`config.mk`:
```
export PLATFORM = asap7
export DESIGN_NAME = ex_muldiv
export DESIGN_NICKNAME = d
export VERILOG_FILES = /design/src/rtl/ex_muldiv.sv
export SDC_FILE = /design/constraint.sdc
export NUM_CORES = 1
export LEC_CHECK = 0
export ABC_AREA = 1
export ABC_CLOCK_PERIOD_IN_PS = 1252
export BUFFER_PORTS_ARGS = -buffer_cell BUFx2_ASAP7_75t_R
export CAP_MARGIN = 20
export CORE_MARGIN = 0.75
export CORE_UTILIZATION = 30
export CORNER = WC
export DETAILED_ROUTE_END_ITERATION = 16
export GPL_ROUTABILITY_DRIVEN = 0
export SKIP_LAST_GASP = 1
export SLEW_MARGIN = 20
export SYNTH_ARGS = -nofsm -noshare
export SYNTH_HDL_FRONTEND = slang
export SYNTH_SLANG_ARGS = --single-unit
```
`constraint.sdc`:
```
# times in ps, capacitances in fF
create_clock -name clk -period 1252 [get_ports clk]
set_input_delay 125.2 -clock clk [delete_from_list [all_inputs] [get_ports clk]]
set_output_delay 125.2 -clock clk [all_outputs]
set_load 1 [all_outputs]
```
`src/rtl/ex_muldiv.sv`:
```
// ex_muldiv: iterative RV32M multiply/divide unit for the EX stage.
//
// A 32-step sequential engine. Multiply is shift-add on operand magnitudes
// into a 64-bit product; divide is restoring shift-subtract on magnitudes.
// Signs are applied once on the final step, so every op (special cases
// included) has the same latency: done is high in the cycle after the
// 32nd RUN edge.
//
// Ports
//   clk     in   rising-edge clock
//   rst_n   in   asynchronous active-low reset
//   start   in   operation request (ignored while busy)
//   funct3  in   000 MUL 001 MULH 010 MULHSU 011 MULHU
//                100 DIV 101 DIVU 110 REM    111 REMU
//   op_a    in   rs1 operand
//   op_b    in   rs2 operand
//   wa      in   destination register address
//   flush   in   synchronous kill, priority over start
//   busy    out  high in RUN and DONE
//   stall   out  pipeline hold request
//   done    out  one-cycle result-valid strobe
//   result  out  final result, held until the next done
//   wa_out  out  destination address of the completed op
//
// state  | meaning
// -------+----------------------------------------------------
// IDLE   | waiting for start; start & ~flush launches an op
// RUN    | one iteration per edge, 32 edges (count 0..31)
// DONE   | result valid for one cycle, then back to IDLE
module ex_muldiv (
  input  logic        clk,
  input  logic        rst_n,
  input  logic        start,
  input  logic [2:0]  funct3,
  input  logic [31:0] op_a,
  input  logic [31:0] op_b,
  input  logic [4:0]  wa,
  input  logic        flush,
  output logic        busy,
  output logic        stall,
  output logic        done,
  output logic [31:0] result,
  output logic [4:0]  wa_out
);

  typedef enum logic [1:0] {
    S_IDLE = 2'd0,
    S_RUN  = 2'd1,
    S_DONE = 2'd2
  } state_t;

  state_t r_state;
  state_t w_state_nxt;

  logic [4:0]  r_cnt;
  logic [2:0]  r_funct3;
  logic [31:0] r_opnd;     // multiplicand (mul) or divisor (div) magnitude
  logic [63:0] r_work;     // mul: {partial hi, multiplier}; div: {rem, quotient}
  logic        r_neg;      // final result must be negated
  logic        r_b_zero;
  logic [31:0] r_result;
  logic [4:0]  r_wa_out;
  logic [4:0]  r_wa;

  logic        w_accept;
  logic        w_finish;
  logic        w_a_signed;
  logic        w_b_signed;
  logic        w_a_neg;
  logic        w_b_neg;
  logic [31:0] w_a_mag;
  logic [31:0] w_b_mag;
  logic        w_neg;
  logic [32:0] w_sum;
  logic [63:0] w_mul_nxt;
  logic [32:0] w_shift;
  logic [33:0] w_diff;
  logic [63:0] w_div_nxt;
  logic [63:0] w_work_nxt;
  logic [63:0] w_prod_fix;
  logic [31:0] w_quo_fix;
  logic [31:0] w_rem_fix;
  logic [31:0] w_result_nxt;

  // ---------------------------------------------------------------- FSM
  always_ff @(posedge clk or negedge rst_n) begin
    if (!rst_n) r_state <= S_IDLE;
    else        r_state <= w_state_nxt;
  end

  always_comb begin
    w_state_nxt = r_state;
    busy        = 1'b0;
    stall       = 1'b0;
    done        = 1'b0;
    case (r_state)
      S_IDLE: begin
        if (start && !flush) begin
          w_state_nxt = S_RUN;
          stall       = 1'b1;
        end
      end
      S_RUN: begin
        busy  = 1'b1;
        stall = 1'b1;
        if (flush)                w_state_nxt = S_IDLE;
        else if (r_cnt == 5'd31)  w_state_nxt = S_DONE;
      end
      S_DONE: begin
        busy        = 1'b1;
        done        = 1'b1;
        w_state_nxt = S_IDLE;
      end
      default: w_state_nxt = S_IDLE;
    endcase
  end

  assign w_accept = (r_state == S_IDLE) && start && !flush;
  assign w_finish = (r_state == S_RUN) && !flush && (r_cnt == 5'd31);

  // ------------------------------------------------- operand preparation
  // op_a is unsigned only for MULHU/DIVU/REMU; op_b additionally for MULHSU.
  assign w_a_signed = !((funct3 == 3'b011) || (funct3 == 3'b101) || (funct3 == 3'b111));
  assign w_b_signed = w_a_signed && (funct3 != 3'b010);
  assign w_a_neg    = w_a_signed && op_a[31];
  assign w_b_neg    = w_b_signed && op_b[31];
  assign w_a_mag    = w_a_neg ? (32'd0 - op_a) : op_a;
  assign w_b_mag    = w_b_neg ? (32'd0 - op_b) : op_b;
  // Remainder follows the dividend; product and quotient follow the xor.
  assign w_neg      = (funct3[2] && funct3[1]) ? w_a_neg : (w_a_neg ^ w_b_neg);

  // ------------------------------------------------------- one iteration
  assign w_sum     = {1'b0, r_work[63:32]} + {1'b0, r_opnd};
  assign w_mul_nxt = r_work[0] ? {w_sum, r_work[31:1]} : {1'b0, r_work[63:1]};

  // Shifted remainder can reach 33 bits; compare in 34 bits so the sign
  // bit of the difference is a clean borrow.
  assign w_shift   = {r_work[63:32], r_work[31]};
  assign w_diff    = {1'b0, w_shift} - {2'b00, r_opnd};
  assign w_div_nxt = w_diff[33] ? {w_shift[31:0], r_work[30:0], 1'b0}
                                : {w_diff[31:0],  r_work[30:0], 1'b1};

  assign w_work_nxt = r_funct3[2] ? w_div_nxt : w_mul_nxt;

  // --------------------------------------------------- final sign fix-up
  assign w_prod_fix = r_neg ? (64'd0 - w_work_nxt) : w_work_nxt;
  assign w_quo_fix  = r_neg ? (32'd0 - w_work_nxt[31:0])  : w_work_nxt[31:0];
  assign w_rem_fix  = r_neg ? (32'd0 - w_work_nxt[63:32]) : w_work_nxt[63:32];

  always_comb begin
    w_result_nxt = 32'd0;
    case (r_funct3)
      3'b000:                 w_result_nxt = w_prod_fix[31:0];
      3'b001, 3'b010, 3'b011: w_result_nxt = w_prod_fix[63:32];
      // x/0 naturally yields an all-ones magnitude, but the sign fix-up
      // would corrupt it for negative dividends, so force it here.
      3'b100, 3'b101:         w_result_nxt = r_b_zero ? 32'hFFFF_FFFF : w_quo_fix;
      default:                w_result_nxt = w_rem_fix;
    endcase
  end

  // ------------------------------------------------------------ datapath
  always_ff @(posedge clk or negedge rst_n) begin
    if (!rst_n) begin
      r_cnt    <= 5'd0;
      r_funct3 <= 3'd0;
      r_opnd   <= 32'd0;
      r_work   <= 64'd0;
      r_neg    <= 1'b0;
      r_b_zero <= 1'b0;
      r_wa     <= 5'd0;
      r_result <= 32'd0;
      r_wa_out <= 5'd0;
    end else if (w_accept) begin
      r_cnt    <= 5'd0;
      r_funct3 <= funct3;
      r_opnd   <= funct3[2] ? w_b_mag : w_a_mag;
      r_work   <= {32'd0, (funct3[2] ? w_a_mag : w_b_mag)};
      r_neg    <= w_neg;
      r_b_zero <= (op_b == 32'd0);
      r_wa     <= wa;
    end else if (r_state == S_RUN) begin
      if (flush) begin
        r_cnt <= 5'd0;
      end else begin
        r_work <= w_work_nxt;
        if (w_finish) begin
          r_cnt    <= 5'd0;
          r_result <= w_result_nxt;
          r_wa_out <= r_wa;
        end else begin
          r_cnt <= r_cnt + 5'd1;
        end
      end
    end
  end

  assign result = r_result;
  assign wa_out = r_wa_out;

endmodule

```
==> results of run 1 <==
-- critical path, cell delays in order (launching register included) --
cell and delay [ps]:
DFFASRHQNx1 148, XOR2x2 88, NOR2x2 34, AOI21x1 39
INVx2 23, AOI21x1 39, OAI21x1 41, AOI21x1 28
BUFx3 90, NOR2x1 53, NOR2x1 44, AND4x1 78
NAND2x1 32, AOI21x1 27, BUFx2 103, NOR2x1 68
INVx1 34, AO21x1 35, NAND2x1 17, AOI22x1 21
-- cell usage after synthesis, drive strengths merged --
cell type and count:
AND2 82, AND3 49, AND4 7, AND5 6, AO21 200, AO22 33
AO221 35, AO32 3, AOI21 274, AOI211 4, AOI22 21, AOI221 5
BUF 151, DFFASRHQN 150, FA 3, INV 429, MAJ 2, NAND2 341
NAND3 29, NOR2 384, NOR3 17, OA21 94, OA211 6, OA22 9
OAI21 223, OAI22 10, OR2 7, OR3 21, OR4 7, OR5 1
TIEHI 1, XNOR2 61, XOR2 164
-- stage by stage --
| step | area, um^2 | instances | hold slack (ps) |
|---|---|---|---|
| global route | 339 | 3318 | 16.5 |
| finish | 339 | 3318 | 17.0 |
| detailed placement | 331 | 3282 | 84.6 |
| CTS | 338 | 3314 | 17.6 |
| global placement | 330 | 3280 | 83.9 |
| floorplan | 322 | 2978 | 79.6 |
-- where the power goes --
group | internal [uW] | leakage [uW] | switching (uW) | total [uW]
Sequential | 134 | 0.341 | 55.7 | 190
Combinational | 464 | 2.88 | 757 | 1220
Clock | 88.1 | 0.151 | 53.7 | 142
-- layer usage --
metal	vias to the layer above	wire length (um)	global-route usage [%]
M2	14367	3570	22.9
M5	5	238	2.05
M4	156	938	2.24
M6	2	3	0
M3	1612	4860	20.8
M7	-	2	0
M1	9367	-	-
-- final timing paths --
path / slack (ps) / end / cells past startpoint
setup / recovery: 138 / result[3] / 19
hold reg to reg: 85 / result[0] / 1
hold / removal: 17 / result[18] / 1
min in group clk: 33 / r_wa[0] / 2
max in group asynchronous: 1007 / r_work[10] / 2
setup reg to reg: 138 / result[3] / 19
-- cell type report --
type | count | share of cell area, %
timing repair buffer | 161 | 3.80
inverter | 429 | 5.59
sequential | 150 | 16.8
clock buffer | 24 | 1.90
tie | 150 | 1.94
clock inverter | 8 | 0.215
tap | 298 | 2.56
multi-input combinational | 2098 | 67.2
-- cells in the final DEF, fill, tap and decap left out, drive strengths merged --
cell type  instances
INV              437
NOR2             384
NAND2            341
AOI21            274
OAI21            223
AO21             200
BUF              185
XOR2             164
DFFASRHQN        150
TIEHI            150
OA21              94
AND2              82
XNOR2             61
AND3              49
AO221             35
AO22              33
NAND3             29
AOI22             21
OR3               21
NOR3              17
OAI22             10
OA22               9
OR2                7
AND4               7
OR4                7
OA211              6
AND5               6
AOI221             5
AOI211             4
AO32               3
FA                 3
MAJ                2
OR5                1
-- logic make-up (layout without fill, tap and decap cells) --
logic type,Yosys count,count (layout),synth area share (%)
other cells,1,150,0.0138
xor+xnor,225,225,11.4
simple gates,951,951,27.7
fa+ha+maj,5,5,0.277
flops,150,150,18.0
compound gates,917,917,32.6
buf+inv,580,622,9.89
-- state kept, by name, summed over array words and instances, names as in the netlist --
signal    flops
r_state       2
r_b_zero      1
r_opnd       32
r_wa          5
r_cnt         5
result       32
wa_out        5
r_funct3      3
r_neg         1
r_work       64
==> impl_metrics.toml, run 1 <==
[layout]
layout.nets = 3086
final_core_util_pct = 32.6
multi_input_area_um2 = 228
regArea_um2 = 56.9
antenna_cells = 0
fillCellCount = 5104
area_growth_pct = 7.27
drive_gt1_share_pct = 21.1

[clock_tree]
clk_pin_slew_ps = 20
cts_buffers = 17
cts_setup_buffers = 0
cts_root_buf = "BUFx8"
htree_levels = 4
cts_tree = "built"
clock_latency_ps = 122
cts_max_path_buffers = 2
cts_hold_buf = 0
cts_resized = 0
clkSinkCount = 150

[min_path]
worstHoldPathType = "in2async"

[worst_setup_path]
crit_type = "reg2reg"
startpoint_type = "register"
worst_ep_required_time_ps = 1332
r2r-start = "r_opnd[12]"
end_kind = "register"
crit_start = "r_opnd[12]"
worstPathArrival_ps = 1193
cp_max_fo = 28

[sta]
relSlewSlack_pct = 26.7
fin_skew_ps = 9.89
slew_violations = 0
fmax_ghz = 0.898
fin_crit_ps = 1114
finalHoldViolations = 0
setup_violations = 0
period_share_pct = 88.9
fin_setup_tns_ps = 0
worst_pin_slew_ps = 234
fin_ws_ps = 138
grt_setup_unrepaired = "false"

[place]
dp_hpwl_mm = 8.02
pre_cts_ws_ps = 170
port_buffers = 115

[run_status]
status = "finished, final reports clean"

[grt]
grt_max_degree = 70
grt.overflow.total = 0
grtUsageTotal_pct = 9.92
grt_pass1_vias = 21827
grt_first_pass_wirelength_mm = 13.7

[drt]
vias = 25509
viasPerCell = 7.69
ant_nets = 0
first_pass_iters = 4
finalWirelength_mm = 9.62
drt-initial-drc-count = 416
drc = 0
wire_per_inst_um = 2.90

[flow_run]
maxCapViolCount = 0

[pwr]
power.total_uw = 1560
cellPowerDensity_mw_per_mm2 = 4590
irDropWorstVdd_v = 0.00183
p_leak_uw = 3.37

[synthesis]
synth_cell_types = 42
synthTopCellsByArea = "DFFASRHQNx1 18%, NOR2x1 10%, AOI21x1 10%, NAND2x1 9.3%, XOR2x2 8.3%"
avgSynthCellArea_um2 = 0.112
synth.largest_area_cell = "DFFASRHQNx1"
ys_seq_area_share_pct = 18.0
synth_warnings = 1
syn_area_um2 = 316
ys_seq_elements = 150
syn_inst = 2829
synth_top_area_share_pct = 18.0

[die]
coreArea_mm2 = 0.00104
start_util_pct = 30.3
dieArea_mm2 = 0.00115
ioPinCount = 116
die_w_um = 33.9
row_count = 119
die_y_um = 33.9
No activity file was read; power rests on OpenSTA's default activity.
==> run 2, diff against run 1 <==
Settings changed: PLACE_DENSITY from default to 0.56.
==> impl_metrics.toml, run 2 (synthesis gave the netlist of run 1 again) <==
[layout]
final_cell_mix = "419 x INVx1, 378 x NOR2x1, 335 x NAND2x1, 274 x AOI21x1, 223 x OAI21x1"
drive_gt1_share_pct = 20.9
top_register = "r_work"
area_growth_pct = 7.21
largest_reg_flops = 64
layout_commonest_cell = "INVx1"
antenna_cells = 0
layout.nets = 3076

[grt]
grtUsageTotal_pct = 10.3
use_m3_pct = 21.5
gr-usage-m2_pct = 23.9
gr-usage-m4_pct = 2.60
grt.overflow.total = 0
grt_pass1_vias = 21840
top_usage_layer = "M2"
grt_first_pass_wirelength_mm = 14.1
grt_max_degree = 88

[worst_setup_path]
regToRegSetupSlack_ps = 129
worst_ep_required_time_ps = 1344
worstRegToRegCells = 18
worstPathArrival_ps = 1215
end_kind = "register"
cp_max_fo = 22
startpoint_type = "register"
crit_type = "reg2reg"

[sta]
fin_skew_ps = 25.6
whs_ps = 7.19
setup_violations = 0
slew_violations = 0
worst_pin_slew_ps = 243
fin_setup_tns_ps = 0
finalHoldViolations = 0
relSlewSlack_pct = 24.1
period_share_pct = 89.7
fmax_ghz = 0.890
fin_crit_ps = 1123
grt_setup_unrepaired = "false"

[drt]
vias = 25403
drt-initial-drc-count = 434
ant_nets = 0
finalWirelength_mm = 10.0
drc = 0
viasPerCell = 7.68
wire_per_inst_um = 3.02
first_pass_iters = 5

[die]
dieArea_mm2 = 0.00115
die_w_um = 33.9
row_count = 119
die_y_um = 33.9
ioPinCount = 116
start_util_pct = 30.3
coreArea_mm2 = 0.00104

[pwr]
p_seq_share_pct = 12.3
cellPowerDensity_mw_per_mm2 = 4600
clkPwrFrac_pct = 9.2
cellInternalPower_uw = 676
p_switching_uw = 878
swShare_pct = 56.4
irDropWorstVdd_v = 0.00173
power_frac_comb_pct = 78.4
p_leak_uw = 3.35

[place]
dp_hpwl_mm = 8.28
port_buffers = 115

[clock_tree]
clkSinkCount = 150
cts_resized = 0
cts_buffers = 17
cts_tree = "built"
clk_pin_slew_ps = 21
htree_levels = 4
cts_root_buf = "BUFx8"
cts_max_path_buffers = 2
cts_setup_buffers = 0
cts_hold_buf = 0
clock_latency_ps = 134

[min_path]
worstHoldPathType = "in2async"

[flow_run]
maxCapViolCount = 0

[run_status]
status = "finished, final reports clean"
## run 2: metal layers
metal / part of all wire, % / wire (um) / up-vias
M1: - / - / 9347
M7: 0 / 0 / -
M3: 50 / 5020 / 1548
M5: 2.2 / 222 / 2
M6: 0 / 0 / 0
M2: 38 / 3840 / 14348
M4: 9.3 / 929 / 158
## run 2: final timing paths
path	from	end
setup / recovery	r_opnd[24]	result[26]
hold / removal	rst_n	result[22]
setup reg to reg	r_opnd[24]	result[26]
hold reg to reg	result[16]	result[16]
max in group asynchronous	rst_n	r_work[28]
min in group clk	wa[0]	r_wa[0]
## run 2: power by group through the flow
stage          Clock, uW  Combinational, uW  Sequential, uW
2_1_floorplan          0               1080             154
3_3_place_gp           0               1210             193
3_5_place_dp           0               1210             193
4_1_cts              145               1210             191
5_1_grt              150               1270             195
6_report             144               1220             192
## run 2: cell type report
class                      count  area [um^2]
tap                          298         8.69
sequential                   150         56.9
inverter                     429         18.9
fill                        5188          702
multi-input combinational   2098          228
tie                          150         6.56
clock inverter                14         2.49
clock buffer                  18         5.51
timing repair buffer         151         11.9
## run 2: per-stage QoR
stage	std cells	setup WS, ps	utilization, %	total power (uW)	cell area [um^2]
2_1_floorplan	2978	327	-	1230	322
3_3_place_gp	3274	158	31.7	1400	330
3_5_place_dp	3274	157	31.7	1400	330
4_1_cts	3306	143	32.5	1550	338
5_1_grt	3308	93.9	32.5	1610	339
6_report	3308	129	32.5	1560	339
## run 2: worst max-delay path: stages (launching register included)
cell         delay, ps
DFFASRHQNx1        151
INVx1               62
NOR2x1              40
OAI21x1             47
OAI21x1             42
AOI21x1             38
OAI21x1             27
AOI21x1            107
BUFx2              131
NOR2x1              55
OAI21x1             62
NOR2x1              62
NAND2x1             41
NOR2x1              30
NOR2x1              25
NOR3x1              39
XOR2x2              64
AOI21x1             16
AOI21x1             23
==> run 3, diff against run 2 <==
Settings changed: ABC_CLOCK_PERIOD_IN_PS 1252 to 1272, BUFFER_PORTS_ARGS -buffer_cell BUFx2_ASAP7_75t_R to default, DONT_BUFFER_PORTS from default to 1, PLACE_DENSITY 0.56 to 0.55.
Clock period 1252 ps to 1272 ps, I/O delays scaled along.
==> impl_metrics.toml, run 3 (synthesis gave the netlist of run 1 again) <==
[clock_tree]
clock_latency_ps = 126
cts_setup_buffers = 0
cts_buffers = 17
cts_tree = "built"
cts_max_path_buffers = 2
cts_hold_buf = 2
clkSinkCount = 150
cts_root_buf = "BUFx8"
htree_levels = 4
clk_pin_slew_ps = 23

[drt]
vias = 25060
ant_nets = 0
wire_per_inst_um = 3.14
drt-initial-drc-count = 520
drc = 0
first_pass_iters = 5
viasPerCell = 7.84
finalWirelength_mm = 10.0

[grt]
grt_max_degree = 78
grtUsageTotal_pct = 10.3
grt.overflow.total = 0
grt_pass1_vias = 21243
grt_first_pass_wirelength_mm = 14.1

[worst_setup_path]
worst_ep_required_time_ps = 1358
cp_max_fo = 12
crit_type = "reg2reg"
end_kind = "register"
startpoint_type = "register"
worstPathArrival_ps = 1189

[sta]
period_share_pct = 86.7
fin_skew_ps = 14.6
fin_setup_tns_ps = 0
relSlewSlack_pct = 22.6
fmax_ghz = 0.907
worst_pin_slew_ps = 248
finalHoldViolations = 0
setup_violations = 0
fin_crit_ps = 1103
grt_setup_unrepaired = "false"
slew_violations = 0

[layout]
layout_commonest_cell = "INVx1"
final_cell_mix = "419 x INVx1, 378 x NOR2x1, 335 x NAND2x1, 274 x AOI21x1, 223 x OAI21x1"
antenna_cells = 0
layout.nets = 2963
area_growth_pct = 4.62
largest_reg_flops = 64
fillCellCount = 5198
design_area_um2 = 330
top_register = "r_work"
drive_gt1_share_pct = 17.8

[die]
coreArea_mm2 = 0.00104
ioPinCount = 116
die_y_um = 33.9
die_w_um = 33.9
row_count = 119
dieArea_mm2 = 0.00115
start_util_pct = 30.3

[pwr]
p_leak_uw = 3.20
cellPowerDensity_mw_per_mm2 = 4600
power.total_uw = 1520
irDropWorstVdd_v = 0.00180

[place]
port_buffers = 0
placed_area_um2 = 321
dp_hpwl_mm = 8.25

[min_path]
worstHoldPathType = "in2reg"

[flow_run]
maxCapViolCount = 0

[run_status]
status = "finished, final reports clean"
[run 3: cell types whose count changed in the layout (fill, tap and decap cells not counted), sizes merged]
| cell | delta |
|---|---|
| CKINVDC | +1 |
| INV | -3 |
| BUF | -111 |
[run 3: per-stage QoR]
stage               hold slack, ps  worst slack [ps]  instances  utilization, %
detailed placement            85.2               179       3156            30.9
global route                 0.254               118       3195            31.7
finish                        9.88               169       3195            31.7
floorplan                     79.6               347       2978               -
global placement              84.5               187       3153            30.8
CTS                           2.15               177       3190            31.7
[run 3: critical path, stage by stage, from the launching register on]
cell and delay [ps]:
DFFASRHQNx1 152, XNOR2x1 70, INVx2 36, NOR2x1 32, NAND2x2 24, INVx1 24, NAND2x1 35, NOR2x1 30
AOI21x1 105, BUFx2 100, OAI21x1 27, OAI21x1 66, NOR2x1 52, NAND2x2 30, NOR2x1 25, AOI21x1 70
NOR2x2 53, NAND2x2 33, NOR2x1 26, AOI21x1 21, NAND2x1 22, AOI21x1 19
[run 3: report_power, final]
group	switching (uW)	total (uW)	internal, uW
Sequential	61.4	193	131
Combinational	737	1190	449
Clock	60.0	139	79.4
[run 3: path summary, 6_finish.rpt]
check | cells after the start | endpoint | from | slack [ps]
worst max-delay path | 21 | result[22] | r_work[59] | 169
worst min-delay path | 1 | r_wa[1] | wa[1] | 10
worst max register to register | 21 | result[22] | r_work[59] | 169
worst min register to register | 1 | result[7] | result[7] | 84
max in group asynchronous | 2 | r_work[34] | rst_n | 1132
min in group asynchronous | 1 | r_work[47] | rst_n | 12
[run 3: area by class of cell]
type | count | area, um^2 | share of cell area [%]
clock buffer | 20 | 5.63 | 1.70
clock inverter | 12 | 2.36 | 0.715
inverter | 429 | 18.9 | 5.73
multi-input combinational | 2098 | 228 | 68.9
sequential | 150 | 56.9 | 17.2
tap | 298 | 8.69 | 2.63
tie | 150 | 6.56 | 1.99
timing repair buffer | 38 | 3.69 | 1.12
[run 3: layer usage]
metal,routed length [um],vias to the layer above,GRT usage [%]
M4,1050,166,3.61
M3,4940,1501,21.1
M7,0,-,0
M5,277,2,2.11
M2,3760,14269,23.5
M6,3,0,0
M1,-,9122,-
